$ cat config.mk
export PLATFORM = asap7
export DESIGN_NAME = nibble_serial_adder_flat
export DESIGN_NICKNAME = d
export VERILOG_FILES = /design/src/rtl/csa_pkg.sv /design/src/rtl/nibble_serial_adder_if.sv /design/src/rtl/csa_nibble_slice.sv /design/src/rtl/nibble_serial_adder.sv /design/src/flat_wrapper.sv
export SDC_FILE = /design/constraint.sdc
export NUM_CORES = 1
export LEC_CHECK = 0
export ABC_AREA = 0
export BUFFER_PORTS_ARGS = -buffer_cell BUFx2_ASAP7_75t_R
export CAP_MARGIN = 30
export CORE_MARGIN = 1
export CORE_UTILIZATION = 51
export CORNER = TC
export DETAILED_ROUTE_END_ITERATION = 10
export GPL_ROUTABILITY_DRIVEN = 0
export GPL_TIMING_DRIVEN = 0
export HOLD_SLACK_MARGIN = 10.0
export PLACE_DENSITY = 0.78
export SYNTH_ARGS = -nofsm -noshare
export SYNTH_HDL_FRONTEND = slang
export SYNTH_SLANG_ARGS = --single-unit
$ cat constraint.sdc
# times in ps, capacitances in fF
create_clock -name clk -period 340 [get_ports clk]
set_input_delay 68 -clock clk [delete_from_list [all_inputs] [get_ports clk]]
set_output_delay 68 -clock clk [all_outputs]
set_load 0.5 [all_outputs]
$ cat src/rtl/csa_pkg.sv
// Shared definitions for the nibble-serial adder: nibble width, sequencer
// state encoding and a helper that extracts one nibble from a wide vector.
package csa_pkg;

    localparam int NIB   = 4;
    // Widest operand nib_sel can address; callers zero-extend to this width.
    localparam int MAX_W = 1024;

    typedef enum logic [1:0] {
        IDLE = 2'd0,
        RUN  = 2'd1,
        DONE = 2'd2
    } state_e;

    // Returns nibble number idx (LSB-first) of vec.
    function automatic logic [NIB-1:0] nib_sel(input logic [MAX_W-1:0] vec,
                                               input int unsigned      idx);
        return vec[idx*NIB +: NIB];
    endfunction

endpackage

$ cat src/rtl/nibble_serial_adder_if.sv
// Operand-in / result-out handshake bundle of the nibble-serial adder.
interface nibble_serial_adder_if #(parameter int WIDTH = 16);

    logic             in_valid;
    logic             in_ready;
    logic [WIDTH-1:0] in_a;
    logic [WIDTH-1:0] in_b;
    logic             in_cin;
    logic             out_valid;
    logic             out_ready;
    logic [WIDTH-1:0] out_sum;
    logic             out_cout;
    logic             out_ovf;

    // Upstream producer / downstream consumer side.
    modport master (
        output in_valid, in_a, in_b, in_cin, out_ready,
        input  in_ready, out_valid, out_sum, out_cout, out_ovf
    );

    // Adder side.
    modport slave (
        input  in_valid, in_a, in_b, in_cin, out_ready,
        output in_ready, out_valid, out_sum, out_cout, out_ovf
    );

endinterface

$ cat src/rtl/csa_nibble_slice.sv
// 4-bit carry-select adder slice: both carry-in cases are summed in
// parallel and the real carry-in only picks one of them.
module csa_nibble_slice
    import csa_pkg::*;
(
    input  logic [NIB-1:0] a,
    input  logic [NIB-1:0] b,
    input  logic           cin,
    output logic [NIB-1:0] s,
    output logic           cout
);

    logic [NIB:0] sum_c0;
    logic [NIB:0] sum_c1;

    // Precompute sums for cin=0 and cin=1, then select.
    always_comb begin
        sum_c0    = {1'b0, a} + {1'b0, b};
        sum_c1    = {1'b0, a} + {1'b0, b} + (NIB+1)'(1);
        {cout, s} = cin ? sum_c1 : sum_c0;
    end

endmodule

$ cat src/rtl/nibble_serial_adder.sv
// Nibble-serial sequencer around one 4-bit carry-select slice. Latches an
// operand pair, adds one nibble per cycle LSB-first with the carry held in
// a register, then presents sum, carry-out and signed overflow until taken.
module nibble_serial_adder #(
    parameter int WIDTH = 16
) (
    input  logic                   clk,
    input  logic                   rst,
    nibble_serial_adder_if.slave   bus,
    output logic                   busy
);

    import csa_pkg::*;

    localparam int N  = WIDTH / NIB;
    localparam int IW = (N > 1) ? $clog2(N) : 1;

    state_e           state_q, state_d;
    logic [IW-1:0]    idx_q, idx_d;
    logic             carry_q, carry_d;
    logic [WIDTH-1:0] a_q, a_d;
    logic [WIDTH-1:0] b_q, b_d;
    logic [WIDTH-1:0] sum_q, sum_d;
    logic             cout_q, cout_d;
    logic             ovf_q, ovf_d;

    logic [NIB-1:0]   slice_a, slice_b, slice_s;
    logic             slice_cout;

    // Route the current nibble of each latched operand to the slice.
    always_comb begin
        slice_a = nib_sel(MAX_W'(a_q), 32'(idx_q));
        slice_b = nib_sel(MAX_W'(b_q), 32'(idx_q));
    end

    csa_nibble_slice u_slice (
        .a    (slice_a),
        .b    (slice_b),
        .cin  (carry_q),
        .s    (slice_s),
        .cout (slice_cout)
    );

    // Next-state and datapath update for the IDLE/RUN/DONE sequencer.
    always_comb begin
        // NOTE: every variable gets its hold value first so no path through
        // the case leaves one unassigned, which would infer a latch.
        state_d = state_q;
        idx_d   = idx_q;
        carry_d = carry_q;
        a_d     = a_q;
        b_d     = b_q;
        sum_d   = sum_q;
        cout_d  = cout_q;
        ovf_d   = ovf_q;

        case (state_q)
            IDLE: begin
                if (bus.in_valid) begin
                    a_d     = bus.in_a;
                    b_d     = bus.in_b;
                    carry_d = bus.in_cin;
                    idx_d   = '0;
                    state_d = RUN;
                end
            end
            RUN: begin
                sum_d[idx_q*NIB +: NIB] = slice_s;
                carry_d = slice_cout;
                if (idx_q == IW'(N-1)) begin
                    // Final nibble: capture flags; slice_s[NIB-1] is the
                    // sum MSB being written this cycle.
                    cout_d  = slice_cout;
                    ovf_d   = (a_q[WIDTH-1] == b_q[WIDTH-1]) &&
                              (slice_s[NIB-1] != a_q[WIDTH-1]);
                    state_d = DONE;
                end else begin
                    idx_d = idx_q + IW'(1);
                end
            end
            DONE: begin
                if (bus.out_ready) begin
                    state_d = IDLE;
                end
            end
            default: state_d = IDLE;
        endcase
    end

    // State and datapath registers with synchronous reset.
    always_ff @(posedge clk) begin
        // NOTE: non-blocking assignments so every flop samples pre-edge values.
        if (rst) begin
            state_q <= IDLE;
            idx_q   <= '0;
            carry_q <= 1'b0;
            a_q     <= '0;
            b_q     <= '0;
            sum_q   <= '0;
            cout_q  <= 1'b0;
            ovf_q   <= 1'b0;
        end else begin
            state_q <= state_d;
            idx_q   <= idx_d;
            carry_q <= carry_d;
            a_q     <= a_d;
            b_q     <= b_d;
            sum_q   <= sum_d;
            cout_q  <= cout_d;
            ovf_q   <= ovf_d;
        end
    end

    assign bus.in_ready  = (state_q == IDLE);
    assign bus.out_valid = (state_q == DONE);
    assign busy          = (state_q != IDLE);
    assign bus.out_sum   = sum_q;
    assign bus.out_cout  = cout_q;
    assign bus.out_ovf   = ovf_q;

endmodule
$ cat src/flat_wrapper.sv
// flat-port wrapper written by rule: the top's interface ports become plain ports
module nibble_serial_adder_flat import csa_pkg::*;
#(
    parameter int WIDTH = 16
)
  (clk, rst, busy, bus_in_valid, bus_in_a, bus_in_b, bus_in_cin, bus_out_ready, bus_in_ready, bus_out_valid, bus_out_sum, bus_out_cout, bus_out_ovf);
  nibble_serial_adder_if #(.WIDTH(WIDTH)) bus_i ();
  input  logic clk;
  input  logic rst;
  output logic busy;
  input wire logic [$bits(bus_i.in_valid)-1:0] bus_in_valid;
  input wire logic [$bits(bus_i.in_a)-1:0] bus_in_a;
  input wire logic [$bits(bus_i.in_b)-1:0] bus_in_b;
  input wire logic [$bits(bus_i.in_cin)-1:0] bus_in_cin;
  input wire logic [$bits(bus_i.out_ready)-1:0] bus_out_ready;
  output wire logic [$bits(bus_i.in_ready)-1:0] bus_in_ready;
  output wire logic [$bits(bus_i.out_valid)-1:0] bus_out_valid;
  output wire logic [$bits(bus_i.out_sum)-1:0] bus_out_sum;
  output wire logic [$bits(bus_i.out_cout)-1:0] bus_out_cout;
  output wire logic [$bits(bus_i.out_ovf)-1:0] bus_out_ovf;
  assign bus_i.in_valid = bus_in_valid;
  assign bus_i.in_a = bus_in_a;
  assign bus_i.in_b = bus_in_b;
  assign bus_i.in_cin = bus_in_cin;
  assign bus_i.out_ready = bus_out_ready;
  assign bus_in_ready = bus_i.in_ready;
  assign bus_out_valid = bus_i.out_valid;
  assign bus_out_sum = bus_i.out_sum;
  assign bus_out_cout = bus_i.out_cout;
  assign bus_out_ovf = bus_i.out_ovf;
  nibble_serial_adder #(.WIDTH(WIDTH)) u_core (.clk(clk), .rst(rst), .bus(bus_i), .busy(busy));
endmodule
$ cat asap7_excerpts/config.mk
# Excerpt of asap7/config.mk
# A value set with ?= is a default, which the design's own settings replace.
export DONT_USE_CELLS          = *x1p*_ASAP7* *xp*_ASAP7*
export DONT_USE_CELLS          += SDF* ICG*
export IO_PLACER_H             ?= M4
export IO_PLACER_V             ?= M5
export MIN_ROUTING_LAYER       ?= M2
export MIN_CLK_ROUTING_LAYER   ?= M4
export MAX_ROUTING_LAYER       ?= M7
$ cat asap7_excerpts/tech.lef
# Excerpt of asap7/lef/asap7_tech_1x_201209.lef
LAYER M1
  TYPE ROUTING ;
  DIRECTION VERTICAL ;
  PITCH 0.036 ;
  WIDTH 0.018 ;
END M1
LAYER M2
  TYPE ROUTING ;
  DIRECTION HORIZONTAL ;
  WIDTH 0.018 ;
  PITCH 0.045 0.036 ;
END M2
LAYER M3
  TYPE ROUTING ;
  DIRECTION VERTICAL ;
  PITCH 0.036 ;
  WIDTH 0.018 ;
END M3
LAYER M4
  TYPE ROUTING ;
  DIRECTION HORIZONTAL ;
  PITCH 0.048 ;
  WIDTH 0.024 ;
END M4
LAYER M5
  TYPE ROUTING ;
  DIRECTION VERTICAL ;
  PITCH 0.048 ;
  WIDTH 0.024 ;
END M5
LAYER M6
  TYPE ROUTING ;
  DIRECTION HORIZONTAL ;
  PITCH 0.064 ;
  WIDTH 0.032 ;
END M6
LAYER M7
  TYPE ROUTING ;
  DIRECTION VERTICAL ;
  PITCH 0.064 ;
  WIDTH 0.032 ;
  TYPE ROUTING ;
  DIRECTION VERTICAL ;
END M7
# Excerpt of asap7/lef/asap7sc7p5t_28_R_1x_220121a.lef
SITE asap7sc7p5t
  CLASS CORE ;
  SIZE 0.054 BY 0.270 ;
END asap7sc7p5t
$ cat asap7_excerpts/setRC.tcl
# Excerpt of asap7/setRC.tcl
# Resistance in kohm and capacitance in fF, per um of wire. Final timing uses extracted values instead.
set_layer_rc -layer M2 -resistance 4.62311E-02 -capacitance 1.84542E-01
set_layer_rc -layer M3 -resistance 3.63251E-02 -capacitance 1.53955E-01
set_layer_rc -layer M4 -resistance 2.03083E-02 -capacitance 1.89434E-01
set_layer_rc -layer M5 -resistance 1.93005E-02 -capacitance 1.71593E-01
set_layer_rc -layer M6 -resistance 1.18619E-02 -capacitance 1.76146E-01
set_layer_rc -layer M7 -resistance 1.25311E-02 -capacitance 1.47030E-01
set_wire_rc -signal -resistance 3.23151E-02 -capacitance 1.73323E-01
set_wire_rc -clock -resistance 5.13971E-02 -capacitance 1.44549E-01
$ cat asap7_excerpts/cells.lib
/* Parts of the Liberty data used for synthesis and timing (excerpt, values as in the source). It
   holds, for a selection of cell families, the type with the most total area after synthesis of the
   first run. Some cells of the worst setup path after synthesis of the first run are included. Some
   of that path's arcs have their delay table, in full. Of an arc's conditions, only those that set
   its delay on the path are kept. The other tables are samples, cut to their first index points.
   Units and nominal conditions, the same in each file, are given once. Everything else is left out.
   */
/* asap7/lib/NLDM/asap7sc7p5t_AO_RVT_TT_nldm_211120.lib.gz */
library (asap7sc7p5t_AO_RVT_TT_nldm_211120) {
  delay_model : table_lookup;
  capacitive_load_unit (1,ff);
  leakage_power_unit : "1pW";
  time_unit : "1ps";
  voltage_unit : "1V";
  input_threshold_pct_fall : 50;
  input_threshold_pct_rise : 50;
  nom_temperature : 25;
  nom_voltage : 0.7;
  output_threshold_pct_fall : 50;
  output_threshold_pct_rise : 50;
  slew_lower_threshold_pct_fall : 10;
  slew_lower_threshold_pct_rise : 10;
  slew_upper_threshold_pct_fall : 90;
  slew_upper_threshold_pct_rise : 90;
  operating_conditions (PVT_0P7V_25C) {
    process : 1;
    temperature : 25;
    voltage : 0.7;
  }
  cell (AO21x1_ASAP7_75t_R) {
    area : 0.08748;
    leakage_power () {
      value : 121.333;
    }
    pin (Y) {
      direction : output;
      function : "(A1 * A2) + (B)";
    }
    pin (A1) {
      direction : input;
      capacitance : 0.556025;
      rise_capacitance : 0.556025;
      fall_capacitance : 0.547479;
    }
    pin (A2) {
      direction : input;
      capacitance : 0.57002;
      rise_capacitance : 0.57002;
      fall_capacitance : 0.56961;
    }
    pin (B) {
      direction : input;
      capacitance : 0.570737;
      rise_capacitance : 0.56451;
      fall_capacitance : 0.570737;
    }
  }
}
/* asap7/lib/NLDM/asap7sc7p5t_OA_RVT_TT_nldm_211120.lib.gz */
library (asap7sc7p5t_OA_RVT_TT_nldm_211120) {
  lu_table_template (delay_template_7x7_x1) {
    variable_1 : input_net_transition;
    variable_2 : total_output_net_capacitance;
  }
  cell (OA211x2_ASAP7_75t_R) {
    area : 0.11664;
    leakage_power () {
      value : 158.446;
    }
    pin (Y) {
      direction : output;
      function : "(A1 * B * C) + (A2 * B * C)";
      timing () {
        related_pin : "B";
        timing_sense : positive_unate;
        timing_type : combinational;
        when : "(A1 * !A2 * C)";
        cell_rise (delay_template_7x7_x1) {
          index_1 ("5, 10, 20, 40, 80, 160, 320");
          index_2 ("1.44, 2.88, 5.76, 11.52, 23.04, 46.08, 92.16");
          values ( \
            "26.8818, 31.0281, 37.9467, 50.1632, 73.3095, 118.95, 209.947", \
            "28.1596, 32.3016, 39.224, 51.4423, 74.5994, 120.24, 211.237", \
            "30.5514, 34.6914, 41.607, 53.8302, 76.9886, 122.632, 213.629", \
            "35.2752, 39.3389, 46.2939, 58.5393, 81.6918, 127.335, 218.341", \
            "41.9264, 46.1961, 53.2508, 65.6439, 88.9359, 134.556, 225.561", \
            "51.2386, 55.7007, 62.8966, 75.3575, 98.6888, 144.629, 235.633", \
            "61.6495, 66.6284, 74.2375, 86.9493, 110.284, 155.894, 247.075" \
          );
        }
      }
    }
    pin (A1) {
      direction : input;
      capacitance : 0.488092;
      rise_capacitance : 0.483123;
      fall_capacitance : 0.488092;
    }
    pin (A2) {
      direction : input;
      capacitance : 0.516908;
      rise_capacitance : 0.516651;
      fall_capacitance : 0.516908;
    }
    pin (B) {
      direction : input;
      capacitance : 0.393812;
      rise_capacitance : 0.393812;
      fall_capacitance : 0.387549;
    }
    pin (C) {
      direction : input;
      capacitance : 0.404454;
      rise_capacitance : 0.404454;
      fall_capacitance : 0.395856;
    }
  }
}
/* asap7/lib/NLDM/asap7sc7p5t_SEQ_RVT_TT_nldm_220123.lib */
library (asap7sc7p5t_SEQ_RVT_TT_nldm_220123) {
  power_lut_template (passive_power_template_7x1) {
    variable_1 : input_transition_time;
  }
  cell (DFFHQNx1_ASAP7_75t_R) {
    area : 0.2916;
    leakage_power () {
      value : 229.737;
    }
    pin (QN) {
      direction : output;
      function : "IQN";
    }
    pin (CLK) {
      direction : input;
      capacitance : 0.474736;
      rise_capacitance : 0.474467;
      fall_capacitance : 0.474736;
      internal_power () {
        when : "(!D * !QN)";
        fall_power (passive_power_template_7x1) {
          index_1 ("5, 10, 20");
          values ( \
            "0.573837, 0.570405, 0.564506" \
          );
        }
      }
    }
    pin (D) {
      direction : input;
      capacitance : 0.558822;
      rise_capacitance : 0.558822;
      fall_capacitance : 0.555706;
    }
    ff (IQN,IQNN) {
      clocked_on : "CLK";
      next_state : "!D";
    }
  }
}
/* asap7/lib/NLDM/asap7sc7p5t_SIMPLE_RVT_TT_nldm_211120.lib.gz */
library (asap7sc7p5t_SIMPLE_RVT_TT_nldm_211120) {
  lu_table_template (delay_template_7x7_x1) {
    variable_1 : input_net_transition;
    variable_2 : total_output_net_capacitance;
  }
  cell (FAx1_ASAP7_75t_R) {
    area : 0.20412;
    pin (CON) {
      direction : output;
      function : "(!A * !B) + (!A * !CI) + (!B * !CI)";
    }
    pin (SN) {
      direction : output;
      function : "(A * B * !CI) + (A * !B * CI) + (!A * B * CI) + (!A * !B * !CI)";
      timing () {
        related_pin : "A";
        timing_sense : non_unate;
        timing_type : combinational;
        cell_rise (delay_template_7x7_x1) {
          index_1 ("5, 10, 20, 40, 80, 160, 320");
          index_2 ("0.72, 1.44, 2.88, 5.76, 11.52, 23.04, 46.08");
          values ( \
            "34.9911, 47.8439, 73.3335, 124.16, 225.969, 429.281, 835.604", \
            "36.4113, 49.2783, 74.8086, 125.671, 227.222, 430.673, 837.15", \
            "38.7109, 51.7183, 77.3553, 128.314, 229.777, 433.327, 839.882", \
            "42.7498, 56.042, 81.7911, 133.072, 234.744, 438.043, 844.564", \
            "49.5804, 63.6229, 90.1215, 141.967, 244.059, 447.497, 853.938", \
            "59.277, 75.4045, 104.477, 159.008, 262.535, 465.279, 871.676", \
            "71.7747, 90.9581, 124.902, 186.31, 295.532, 503.694, 909.294" \
          );
        }
      }
    }
    pin (A) {
      direction : input;
      capacitance : 1.82696;
      rise_capacitance : 1.82329;
      fall_capacitance : 1.82696;
    }
    pin (B) {
      direction : input;
      capacitance : 1.99671;
      rise_capacitance : 1.99586;
      fall_capacitance : 1.99671;
    }
    pin (CI) {
      direction : input;
      capacitance : 1.49446;
      rise_capacitance : 1.4923;
      fall_capacitance : 1.49446;
    }
  }
  cell (NAND2x1_ASAP7_75t_R) {
    area : 0.08748;
    leakage_power () {
      value : 91.2355;
    }
    pin (Y) {
      direction : output;
      function : "(!A) + (!B)";
    }
    pin (A) {
      direction : input;
      capacitance : 0.990183;
      rise_capacitance : 0.990183;
      fall_capacitance : 0.953971;
    }
    pin (B) {
      direction : input;
      capacitance : 0.990331;
      rise_capacitance : 0.988843;
      fall_capacitance : 0.990331;
    }
  }
  cell (NOR2x2_ASAP7_75t_R) {
    area : 0.1458;
    pin (Y) {
      direction : output;
      function : "(!A * !B)";
      timing () {
        related_pin : "B";
        timing_sense : negative_unate;
        timing_type : combinational;
        cell_fall (delay_template_7x7_x1) {
          index_1 ("5, 10, 20, 40, 80, 160, 320");
          index_2 ("1.44, 2.88, 5.76, 11.52, 23.04, 46.08, 92.16");
          values ( \
            "7.57852, 10.0167, 14.8267, 24.2517, 43.0262, 80.4816, 155.398", \
            "9.17407, 11.6296, 16.5004, 25.9813, 44.7766, 82.1907, 157.094", \
            "11.8038, 14.945, 20.0166, 29.4381, 48.2054, 85.619, 160.568", \
            "15.4181, 19.7415, 26.3428, 36.6075, 55.2911, 92.6431, 167.442", \
            "20.3562, 26.1443, 35.2838, 48.8873, 69.9344, 107.437, 181.927", \
            "27.1927, 35.0518, 47.4939, 66.1956, 94.2054, 136.107, 210.979", \
            "36.7279, 47.3142, 63.9741, 89.743, 127.333, 184.934, 269.099" \
          );
        }
      }
    }
    pin (A) {
      direction : input;
      capacitance : 1.93079;
      rise_capacitance : 1.86264;
      fall_capacitance : 1.93079;
    }
    pin (B) {
      direction : input;
      capacitance : 2.05083;
      rise_capacitance : 2.05083;
      fall_capacitance : 2.04352;
    }
  }
}
-- Word-level counts from Yosys, hierarchy flattened
Cells that the tools add are included.
- add/sub/neg operators: 4
- multiply operators: 0
- div/mod/pow operators: 0
- $lt $le $gt $ge: 0
- eq/ne operators: 9
- shifts and indexed selects: 4
- multiplexer cells: 11
- bitwise gates (word level): 0
- reductions and logical operators: 9
- operators by type and width (kind ; number):
    variable part select 1024 x 5 -> 4 bit ; 2
    negation 4 -> 34 bit ; 1
    variable shift 4 x 34 -> 16 bit, first input constant ; 1
    variable part select 4 x 34 -> 16 bit ; 1
    bitwise mux 16 bit ; 1
    two-way mux 2 bit ; 5
    != test 2 bit, second input constant ; 3
    one-hot mux 2 bit (3 select lines) ; 1
    AND reduction 2 bit ; 3
    AND reduction 3 bit ; 2
    adder 4 x 4 -> 5 bit ; 1
    adder 5 x 1 -> 5 bit, second input constant ; 1
    two-way mux 5 bit ; 1
    == test 2 bit, second input constant ; 2
    one-hot mux 2 bit (2 select lines) ; 1
    nonzero test 2 bit ; 2
    adder 2 x 1 -> 2 bit, second input constant ; 1
    == test 2 x 1 -> 1 bit, second input constant ; 1
    zero test 2 bit ; 1
    != test 2 x 1 -> 1 bit, second input constant ; 1
    one-hot mux 1 bit (2 select lines) ; 1
    == test 1 bit ; 1
    logical AND 1 bit ; 1
    two-way mux 1 bit ; 1
    != test 1 bit ; 1
- flip-flop bits (word level): 55
- latch bits: 0
- bits in writable memories: 0
- bits in read-only memories: 0
- bits of input ports: 37
- output and inout port bits: 21
- logic and storage cells: 45
- memories kept: 0

-- Logic depth before layout (Yosys ltp)
Gate-level depths: netlist of the first run.
- depth in word-level cells: 6
- depth in mapped cells: 12

-- Cells and area by module
From an unflattened synthesis of the first run, not the netlist that was laid out.
- cells, all modules: 318
- area, all modules: 40.124 um^2
- modules (own cells, without submodules) (module ; times used ; cells each ; area an instance (um^2) ; sequential area each (um^2)):
    nibble_serial_adder ; 1 ; 294 ; 37.019 ; 16.038
    csa_nibble_slice ; 1 ; 24 ; 3.106 ; 0.000

-- Worst setup path before layout of the first run
OpenSTA, ideal clock, no wires.
- kind: register -> register
- start point: register u_core.idx_q[0]
- end point: register u_core.sum_q[3], in the netlist u_core.bus.out_sum[3]
- library setup time: 20.1 ps
- arrival time: 361.7 ps
- required time: 319.9 ps
- slack: -41.8 ps
- cell stages (with the launch flop): 13
- path buffers: 2
- clock period less this slack: 381.8 ps
- cell sequence: DFFHQNx1 > BUFx6f > BUFx12f > NAND2x1 > OA211x2 > NOR2x2 > MAJx2 > MAJx2 > FAx1 > INVx1 > AO21x2 > NAND2x1 > OA211x2
- word-level cells in the longest chain between the ends: 6
- elaborated cells between the ends (all ways): 9
- ends and longest elaborated chain (what ; line ; text):
    start: declaration ; nibble_serial_adder.sv:19 ; logic [IW-1:0] idx_q, idx_d;
    start signal: assignment ; nibble_serial_adder.sv:104 ; idx_q <= idx_d;
    variable part select 1024 x 5 -> 4 bit ; csa_pkg.sv:18 ; return vec[idx*NIB +: NIB];
    adder 4 x 4 -> 5 bit ; csa_nibble_slice.sv:18, csa_nibble_slice.sv:19 ;
    adder 5 x 1 -> 5 bit ; csa_nibble_slice.sv:19 ; sum_c1 = {1'b0, a} + {1'b0, b} + (NIB+1)'(1);
    two-way mux 5 bit ; csa_nibble_slice.sv:20 ; {cout, s} = cin ? sum_c1 : sum_c0;
    variable part select 4 x 34 -> 16 bit ; nibble_serial_adder.sv:68 ; sum_d[idx_q*NIB +: NIB] = slice_s;
    bitwise mux 16 bit (*) ; nibble_serial_adder.sv:68 ;
    end signal: assignment ; nibble_serial_adder.sv:108 ; sum_q <= sum_d;
    end: declaration ; nibble_serial_adder.sv:23 ; logic [WIDTH-1:0] sum_q, sum_d;
Mark *: on every way between the ends. The rest lies on a longest branch, timed or not.
A chain may end at the register's enable or synchronous reset.

-- Worst setup path in the final report of the first run
Same ends and word-level chain as after synthesis.

-- Cells and area after synthesis of the first run, for the excerpt's cell types
- instances and area (cell type ; number ; area of all instances (um^2)):
    DFFHQNx1 ; 55 ; 16.038
    OA211x2 ; 59 ; 6.882
    NAND2x1 ; 50 ; 4.374
    AO21x1 ; 27 ; 2.362
    NOR2x2 ; 3 ; 0.437
    FAx1 ; 2 ; 0.408
    types not in the excerpt (30) ; 113 ; 10.002
    all cells ; 309 ; 40.503

-- Slew, load and delay along the worst setup path after synthesis of the first run
OpenSTA, ideal clock, no wires.
- kind: register -> register
- clock arrival at the launching flip-flop: 0.0 ps
- arc by arc (cell type ; timing arc ; transitions ; slew at the input (ps) ; fanout ; output load (fF) ; cell delay (ps) ; arrival at the output (ps)):
    DFFHQNx1 ; CLK->QN ; rise->fall ; 0.0 ; 1 ; 1.20 ; 47.2 ; 47.2
    BUFx6f ; A->Y ; fall->fall ; 22.9 ; 9 ; 8.73 ; 26.3 ; 73.5
    BUFx12f ; A->Y ; fall->fall ; 14.8 ; 10 ; 7.97 ; 20.7 ; 94.2
    NAND2x1 ; A->Y ; fall->rise ; 10.0 ; 1 ; 0.39 ; 10.7 ; 104.9
    OA211x2 ; B->Y ; rise->rise ; 13.4 ; 1 ; 2.05 ; 30.7 ; 135.6
    NOR2x2 ; B->Y ; rise->fall ; 17.0 ; 2 ; 2.61 ; 13.4 ; 149.1
    MAJx2 ; B->Y ; fall->fall ; 15.7 ; 2 ; 2.12 ; 33.3 ; 182.4
    MAJx2 ; A->Y ; fall->fall ; 14.6 ; 1 ; 1.83 ; 29.7 ; 212.1
    FAx1 ; A->SN ; fall->rise ; 13.6 ; 2 ; 1.21 ; 46.0 ; 258.1
    INVx1 ; A->Y ; rise->fall ; 48.1 ; 2 ; 1.87 ; 21.2 ; 279.3
    AO21x2 ; B->Y ; fall->fall ; 23.5 ; 2 ; 1.41 ; 30.0 ; 309.3
    NAND2x1 ; A->Y ; fall->rise ; 11.4 ; 5 ; 2.81 ; 21.2 ; 330.4
    OA211x2 ; A1->Y ; rise->rise ; 31.5 ; 1 ; 0.56 ; 31.3 ; 361.7
- arrival time: 361.7 ps
- required time: 319.9 ps
- slack: -41.8 ps

==> results of run 1 <==
## worst max path at each step
stage | start | to | slack (ps) | depth (start not counted)
floorplan | u_core.idx_q[0] | u_core.bus.out_sum[11] | -33 | 12
global route | u_core.idx_q[0] | u_core.bus.out_sum[3] | -70 | 12
finish | u_core.idx_q[0] | u_core.bus.out_sum[3] | -61 | 12
global placement | u_core.idx_q[1] | u_core.bus.out_sum[3] | -53 | 11
detailed placement | u_core.idx_q[0] | u_core.bus.out_sum[3] | -56 | 12
CTS | u_core.idx_q[0] | u_core.bus.out_sum[3] | -59 | 12
## layout by cell type (no fill, tap or decap), types with 3 or more instances in the layout
master and n:
AND2x2 8, AO211x2 4, AO21x1 27, AOI21x1 3
BUFx2 82, BUFx3 8, DFFHQNx1 55, INVx1 38
NAND2x1 47, NAND2x2 3, NOR2x2 4, OA211x2 59
OA21x2 5, OR2x2 4, OR3x1 3, XNOR2x2 3
## flip-flops by register name (all words and copies together) (netlist names)
name and flops:
u_core.bus.out_cout 1, u_core.state_q 2, u_core.a_q 16, u_core.bus.out_sum 16, u_core.carry_q 1, u_core.bus.out_ovf 1
u_core.b_q 16, u_core.idx_q 2
## final cells by class
class / count / area, µm²
clock buffer: 8 / 1.08
timing repair buffer: 65 / 4.87
tap: 64 / 1.87
fill: 417 / 27.8
buffer: 24 / 2.14
inverter: 40 / 1.81
multi-input combinational: 190 / 20.9
sequential: 55 / 16.0
## kinds of logic (layout without fill, tap and decap cells)
logic type / after synthesis / after routing / share of synthesized area [%]
buffers and inverters: 64 / 137 / 9.50
and+or+nand+nor: 75 / 75 / 17.0
DFF: 55 / 55 / 39.6
xor gates and xnor gates: 7 / 7 / 2.84
adders and majority gates: 4 / 4 / 1.66
AOI/OAI and AO/OA: 104 / 104 / 29.4
## power by group through the flow
stage,logic [mW],clock network [mW],registers [mW]
3_5_place_dp,0.126,0,0.225
2_1_floorplan,0.104,0,0.223
3_3_place_gp,0.125,0,0.225
5_1_grt,0.140,0.125,0.217
4_1_cts,0.132,0.120,0.216
6_report,0.133,0.120,0.216
## timing repair
item / in CTS / in global routing
resized for setup: 6 / 2
pin swaps: 2 / 15
setup buffers: 5 / 1
gates cloned: 2 / 0
hold buffers: 0 / 0
endpoints found under the setup margin: 7 / 11
## per-stage QoR
step	utilization [%]	worst slack, ps	hold slack (ps)
after floorplan	-	-32.9	57.8
after global placement	60.9	-52.8	63.2
after global routing	63.6	-70.3	16.4
final	63.6	-60.6	20.1
after detailed placement	60.9	-56.0	62.1
after CTS	63.3	-59.0	19.3
## metal layers
metal	track usage, %	vias to the layer above
M5	2.81	0
M1	-	1184
M3	16.2	159
M6	0	0
M4	3.04	33
M7	0	-
M2	18.8	1567
==> qor.txt, run 1 <==
Status = complete, but fails checks
Failing checks = setup timing
# port buffers = 57
DIE AREA = 119 µm²
Syn Inst Count = 309
Clock Latency Late Sink = 61 ps
Hold Path Stages = 2
Period minus WS final = 401 ps
Avg WL per Cell = 1.77 µm
TritonRoute pass-1 iters = 3
Via count = 2943
Top area cells in the synthesized netlist = DFFHQNx1 (40%), OA211x2 (17%), NAND2x1 (11%)
Slew margin rel. = 79.6%
Max stage delay cell, worst path = DFFHQNx1
Worst reg2reg path depth = 12
PD cells = 9640 mW/mm²
Post-synth top cells = OA211x2 (59), DFFHQNx1 (55), NAND2x1 (50)
Reg2Reg Capture Point = u_core.bus.out_sum[3]
Crit Path Max Fanout = 6
Gr ovfl total = 0
Sequential Power Share = 46.1%
Ys flop type = DFFHQNx1
Leak = 43.5 nW
Critical path data arrival time = 449 ps
Placed insts = 430
DRC Markers = 0
RSZ-0062 raised after global routing = yes
Synth Warn # = 1
Clock Path Buffers = 2
Min-Delay Startpoint = rst
Starting density of the core = 52.9%
Area grow syn2layout = 20.2%
M2 wire length = 319 µm
H-tree depth = 2
IO Count = 58
Fin crit share = 118%
Hold path endpoint = u_core.state_q[0]
WL M3 = 364 µm
Detail Placement HPWL = 591 µm
Reg2Reg Launch Point = u_core.idx_q[0]
Asr flop ratio synth = 0%
Final WL = 789 µm
Clock tree sinks = 55
Peak VDD IR = 0.00249 V
Sw Share = 28.6%
All-Layer GR Usage = 8.37%
Highest Signal Layer = M5
Area after DPL = 46.6 µm²
Combinational power share = 28.3%
Max-cap violations = 0
Avg Cell Area, Syn = 0.131 µm²
CP Launch Type = flop
Slowest cell delay on critical path = 69 ps
Worst min path class = primary input to flop
CP Data Required Time = 389 ps
Die width = 10.9 µm
Syn Nets = 348
Avg Vias per Cell = 6.60
Site row count = 32
FF-to-FF setup slack = -61 ps
Layout Nets = 420
Top delay family on crit path = adder cells
Worst-path cell chain = BUFx6f > BUFx12f > NAND2x1 > OA211x2 > NOR2x2 > MAJx2 > MAJx2 > FAx1 > INVx1 > AO21x2 > NAND2x2 > OA211x2
First-pass GRT wire length = 1300 µm
Bufs and invs on worst path = 3
Total negative setup slack = -347 ps
CP Capture Type = flop
Net Sw Power = 134 µW
Reg clk slew, reported paths = 48 ps
Clock network fraction of total power = 25.6%
Share of cells above drive strength 1 = 51.6%
Sequential share of the synthesized area = 39.6%
Pint = 335 µW
Yosys reg bits = 55
Core ar. = 76.5 µm²
ANT cells = 0
Initial DRC Count = 78
Clock skew = 6.87 ps
Synth area leader = DFFHQNx1
Cell with the most instances after synthesis = OA211x2
Yosys top cell area share = 39.6%
Clock Root Buffer = BUFx2
CTS tree = built
Final hold violation count = 0
M4 WL post-DR = 73 µm
Largest net degree at the start of global routing = 17
Tightest Pin Transition = 65.2 ps
Final Power = 469 µW
Setup slack after layout = -60.6 ps
Final Cell Area = 48.7 µm²
Cell Area, Synth = 40.5 µm²
Total CTS buffers = 5
Yosys cell types = 36
Vias in the first global route = 2827
# setup viols final = 7
Chip Height = 10.9 µm
Finished Layout Cells = 446
WS Path Type = flop to flop
Max Slew Vio Count = 0
F_max = 2500 MHz
Final ANT Viol Nets = 0
(Power assumes the default switching activity.)
==> run 2: changes to the inputs <==
--- a/config.mk
+++ b/config.mk
@@ -8,8 +8,10 @@
 export ABC_AREA = 0
 export BUFFER_PORTS_ARGS = -buffer_cell BUFx2_ASAP7_75t_R
 export CAP_MARGIN = 30
+export CELL_PAD_IN_SITES_DETAIL_PLACEMENT = 2
+export CELL_PAD_IN_SITES_GLOBAL_PLACEMENT = 2
 export CORE_MARGIN = 1
-export CORE_UTILIZATION = 51
+export CORE_UTILIZATION = 33
 export CORNER = TC
 export DETAILED_ROUTE_END_ITERATION = 10
 export GPL_ROUTABILITY_DRIVEN = 0
==> qor.txt, run 2 (same netlist as run 1, synthesis figures left out) <==
Status = complete, but fails checks
Failing checks = setup timing
Avg WL per Cell = 2.04 µm
Detail Placement HPWL = 711 µm
Layout Nets = 422
TritonRoute pass-1 iters = 3
Placed insts = 446
Area grow syn2layout = 20.8%
Starting density of the core = 34.0%
WL M3 = 455 µm
Multi-input logic area = 20.8 µm²
Tightest Pin Transition = 66.6 ps
Core ar. = 119 µm²
Via count = 2954
Clock skew = 3.89 ps
Total negative setup slack = -330 ps
M4 WL post-DR = 60 µm
Share of cells above drive strength 1 = 51.0%
Avg Vias per Cell = 6.37
Bufs and invs on worst path = 2
PD cells = 9250 mW/mm²
CP Data Required Time = 389 ps
Clock Root Buffer = BUFx4
CTS Hold Bufs = 0
IO Count = 58
Pre-CTS WS = -58.6 ps
Setup slack after layout = -57.2 ps
Period minus WS final = 397 ps
Clock tree sinks = 55
DIE AREA = 171 µm²
Most frequent cells in the layout = BUFx2 (76), OA211x2 (59), DFFHQNx1 (55)
Sw Share = 30.9%
Pint = 312 µW
CP Capture Type = flop
Crit Path Max Fanout = 6
Fill cells = 741
Max-cap violations = 0
Highest Signal Layer = M5
Slew margin rel. = 79.2%
Most used cell, CP = MAJx2
Sequential Power Share = 47.9%
Initial DRC Count = 51
Site row count = 40
WS Path Type = flop to flop
# setup viols final = 7
Sequential cell area = 16.0 µm²
Chip Height = 13.1 µm
Peak VDD IR = 0.00280 V
Critical path data arrival time = 446 ps
All-Layer GR Usage = 6.84%
Finished Layout Cells = 464
Final WL = 947 µm
Fin crit share = 117%
ANT cells = 0
F_max = 2520 MHz
Reg clk slew, reported paths = 31 ps
Max stage delay cell, worst path = DFFHQNx1
M2 wire length = 405 µm
RSZ-0062 raised after global routing = yes
Top delay family on crit path = compound AO/OA/AOI/OAI gates
Most common cell after layout, fill and taps aside = BUFx2
Clock network fraction of total power = 22.1%
Worst min path class = primary input to flop
Die width = 13.1 µm
Final Util = 41.1%
CTS tree = built
Clock Path Buffers = 2
Final ANT Viol Nets = 0
CP Launch Type = flop
Leak = 43.0 nW
Worst-path cell chain = BUFx6f > AND2x2 > AO211x2 > AO22x1 > MAJx2 > MAJx2 > FAx1 > INVx1 > AO21x2 > NAND2x2 > OA211x2
Total CTS buffers = 5
Largest net degree at the start of global routing = 18
Clock Latency Late Sink = 60 ps
Net Sw Power = 140 µW
H-tree depth = 2
# port buffers = 57
DRC Markers = 0
Final hold violation count = 0
Max Slew Vio Count = 0
Slowest cell delay on critical path = 65 ps
Combinational power share = 30.0%
Gr ovfl total = 0
Vias in the first global route = 3035
First-pass GRT wire length = 1480 µm
run 2: layout make-up:
class	instances	area share (%)
Multi-Input combinational cell	190	42.5
Sequential cell	55	32.8
Timing Repair Buffer	67	10.3
Tap cell	80	4.77
Buffer	24	4.26
Inverter	40	3.70
Clock buffer	6	1.28
Clock inverter	2	0.387
run 2: final timing paths:
| check | from | endpoint | slack, ps | cells past startpoint |
|---|---|---|---|---|
| max | u_core.idx_q[0] | u_core.bus.out_sum[11] | -57 | 11 |
| min | rst | u_core.state_q[0] | 22 | 2 |
| max reg2reg | u_core.idx_q[0] | u_core.bus.out_sum[11] | -57 | 11 |
| min reg2reg | u_core.carry_q | u_core.carry_q | 62 | 1 |
run 2: what timing repair did:
action	in CTS	in global routing
pin swaps	10	10
endpoints found under the setup margin	7	11
gates resized for setup	3	2
gates cloned	1	1
setup buffers	6	2
run 2: metrics by stage:
stage               power, mW  hold WS (ps)  area [µm²]
floorplan               0.327          57.8        40.6
global placement        0.352          64.3        47.0
detailed placement      0.354          61.7        47.0
CTS                     0.451          22.4        48.5
global route            0.467          21.1        48.9
finish                  0.452          22.3        48.9
run 2: worst reg2reg max path, delay by kind of cell, from the launching register on:
family / cells / stage delay (ps)
buf+inv: 2 / 51
fa+ha+maj: 3 / 108
simple gates: 2 / 42
flops: 1 / 65
compound gates: 4 / 121
run 2: power groups by stage:
stage                     registers, mW  logic (mW)  clock network [mW]
final                             0.217       0.136              0.0999
after global routing              0.218       0.142               0.107
after CTS                         0.217       0.133               0.102
after detailed placement          0.225       0.129                   0
after global placement            0.225       0.128                   0
after floorplan                   0.223       0.104                   0
run 2: metal layers:
metal,up-vias,global-route usage [%]
M1,1188,-
M2,1628,15.5
M3,109,14.1
M4,29,2.07
M5,0,1.52
M6,0,0
M7,-,0
==> run 3: changes to the inputs <==
--- a/config.mk
+++ b/config.mk
@@ -5,7 +5,7 @@
 export SDC_FILE = /design/constraint.sdc
 export NUM_CORES = 1
 export LEC_CHECK = 0
-export ABC_AREA = 0
+export ABC_AREA = 1
 export BUFFER_PORTS_ARGS = -buffer_cell BUFx2_ASAP7_75t_R
 export CAP_MARGIN = 30
 export CELL_PAD_IN_SITES_DETAIL_PLACEMENT = 2
==> qor.txt, run 3 <==
Clock skew = 6.11 ps
Most common cell after layout, fill and taps aside = BUFx2
PD cells = 9040 mW/mm²
CP Launch Type = flop
Via count = 3160
TritonRoute pass-1 iters = 2
Vias in the first global route = 3333
Setup slack after layout = -45.6 ps
Failing checks = setup timing
Share of cells above drive strength 1 = 47.3%
Multi-input logic area = 24.2 µm²
Max-cap violations = 0
First-pass GRT wire length = 1680 µm
Period minus WS final = 386 ps
Min-Delay Startpoint = bus_in_b[3]
Reg2Reg Capture Point = u_core.bus.out_sum[15]
Pre-CTS WS = -75.0 ps
Hold Path Stages = 2
Ys flop type = DFFHQNx1
Avg Cell Area, Syn = 0.126 µm²
Clock Root Buffer = BUFx4
Detail Placement HPWL = 791 µm
DIE AREA = 187 µm²
Core ar. = 132 µm²
Status = complete, but fails checks
Clock Path Buffers = 2
Die width = 13.7 µm
Cell Area, Synth = 45.1 µm²
Final WL = 1040 µm
ANT cells = 0
Tightest Pin Transition = 69.3 ps
Crit Path Max Fanout = 5
Final Power = 501 µW
Worst reg2reg path depth = 14
Peak VDD IR = 0.00277 V
Top area cells in the synthesized netlist = DFFHQNx1 (36%), OA21x2 (14%), AOI21x1 (11%)
Yosys reg bits = 55
Cell with the most instances after synthesis = OA21x2
Synth area leader = DFFHQNx1
FF-to-FF setup slack = -46 ps
Avg Vias per Cell = 6.03
Worst min path class = primary input to flop
Most frequent cells in the layout = BUFx2 (68), OA21x2 (62), DFFHQNx1 (55)
CP Data Required Time = 390 ps
Final ANT Viol Nets = 0
WS Path Type = flop to flop
Chip Height = 13.7 µm
Yosys top cell area share = 35.6%
Initial DRC Count = 51
DRC Markers = 0
RSZ-0062 raised after global routing = yes
Reg2Reg Launch Point = u_core.idx_q[0]
Clock Latency Late Sink = 63 ps
Total CTS buffers = 5
Avg WL per Cell = 1.98 µm
F_max = 2590 MHz
Synth Warn # = 1
Syn Inst Count = 357
Reg clk slew, reported paths = 34 ps
Sequential share of the synthesized area = 35.6%
Leak = 51.9 nW
CP Capture Type = flop
IO Count = 58
Fill cells = 859
Slew margin rel. = 78.3%
Sequential cell area = 16.0 µm²
Asr flop ratio synth = 0%
Max Slew Vio Count = 0
Hold path endpoint = u_core.b_q[3]
H-tree depth = 2
Fin crit share = 113%
Critical path data arrival time = 435 ps
Post-synth top cells = OA21x2 (62), DFFHQNx1 (55), INVx1 (53)
Site row count = 42
Gr ovfl total = 0
# setup viols final = 7
Starting density of the core = 34.3%
# port buffers = 56
Area grow syn2layout = 22.8%
Clock tree sinks = 55
CTS tree = built
Layout Nets = 478
Largest net degree at the start of global routing = 19
All-Layer GR Usage = 6.94%
Yosys cell types = 25
Syn Nets = 396
Final hold violation count = 0
## run 3: cell types whose count changed in the layout (fill, tap and decap cells not counted), moves of 8 or more
cell / previous run / this run
NAND2x1: 49 / 18
AOI21x1: 3 / 44
OA21x2: 5 / 62
AO21x1: 27 / 17
INVx1: 38 / 48
OAI21x1: 1 / 14
NOR2x1: 0 / 26
BUFx2: 76 / 68
OA211x2: 59 / 1
NOR2x2: 4 / 16
INVx2: 0 / 11
## run 3: layout make-up
| class | count | share of cell area, % |
|---|---|---|
| Clock buffer | 6 | 1.71 |
| Buffer | 19 | 4.13 |
| Sequential cell | 55 | 29.0 |
| Clock inverter | 2 | 0.711 |
| Multi-Input combinational cell | 223 | 43.6 |
| Timing Repair Buffer | 75 | 11.2 |
| Inverter | 60 | 5.21 |
| Tap cell | 84 | 4.42 |
## run 3: cells by family (layout without fill, tap and decap cells)
family / Yosys count / after routing / share of synthesized area [%]
XOR/XNOR: 4 / 4 / 1.45
flip-flops: 55 / 55 / 35.6
AO/OA/AOI/OAI: 142 / 142 / 34.1
buffers and inverters: 79 / 162 / 11.4
AND/OR/NAND/NOR: 75 / 75 / 16.6
adder cells (fa/ha/maj): 2 / 2 / 0.905
## run 3: worst max path at each step
| stage | slack, ps | depth (start not counted) | to | startpoint |
|---|---|---|---|---|
| floorplan | -46 | 14 | u_core.bus.out_ovf | u_core.idx_q[0] |
| global placement | -72 | 14 | u_core.bus.out_ovf | u_core.idx_q[0] |
| global route | -61 | 14 | u_core.bus.out_sum[15] | u_core.idx_q[0] |
| detailed placement | -75 | 14 | u_core.bus.out_ovf | u_core.idx_q[0] |
| CTS | -46 | 14 | u_core.bus.out_sum[15] | u_core.idx_q[0] |
| finish | -46 | 14 | u_core.bus.out_sum[15] | u_core.idx_q[0] |
## run 3: power breakdown
part / internal [mW] / switching (mW) / total (mW)
logic: 0.0734 / 0.0807 / 0.154
clock network: 0.0596 / 0.0682 / 0.128
registers: 0.208 / 0.0109 / 0.219
## run 3: repair_timing
| item | 4_1_cts | 5_1_grt |
|---|---|---|
| endpoints found under the setup margin | 7 | 7 |
| pin swaps | 12 | 12 |
| hold buffers | 0 | 0 |
| endpoints found under the hold margin | 0 | 0 |
| cloned | 1 | 0 |
| setup buffers | 12 | 6 |
| resized for setup | 8 | 5 |
## run 3: per-layer routing
layer  up-vias  wire length [µm]  GRT usage [%]
M1        1301                 -              -
M2        1738               464           16.3
M3          87               497           13.8
M4          34                37           1.46
M5           0                36           2.19
M6           0                 0              0
M7           -                 0              0
## run 3: critical path, cell delays in order (launching register included)
cell and delay (ps):
DFFHQNx1 57, BUFx12 33, BUFx12f 22, NOR2x2 13, INVx2 9, AOI21x1 15
NOR2x1 19, NOR2x1 16, AOI21x1 13, OA21x2 28, FAx1 56, INVx1 23
XOR2x2 34, BUFx6f 21, AOI21x1 12
## run 3: through the flow
stage	hold slack [ps]	TNS (ps)	utilization [%]	std cells	instance area [µm²]
after detailed placement	66.8	-353	39.2	497	51.6
after CTS	22.6	-286	41.6	518	54.8
final	22.0	-279	42.1	524	55.4
after global placement	66.3	-338	39.2	497	51.6
after floorplan	64.4	-166	-	357	45.1
after global routing	20.2	-380	42.1	524	55.4
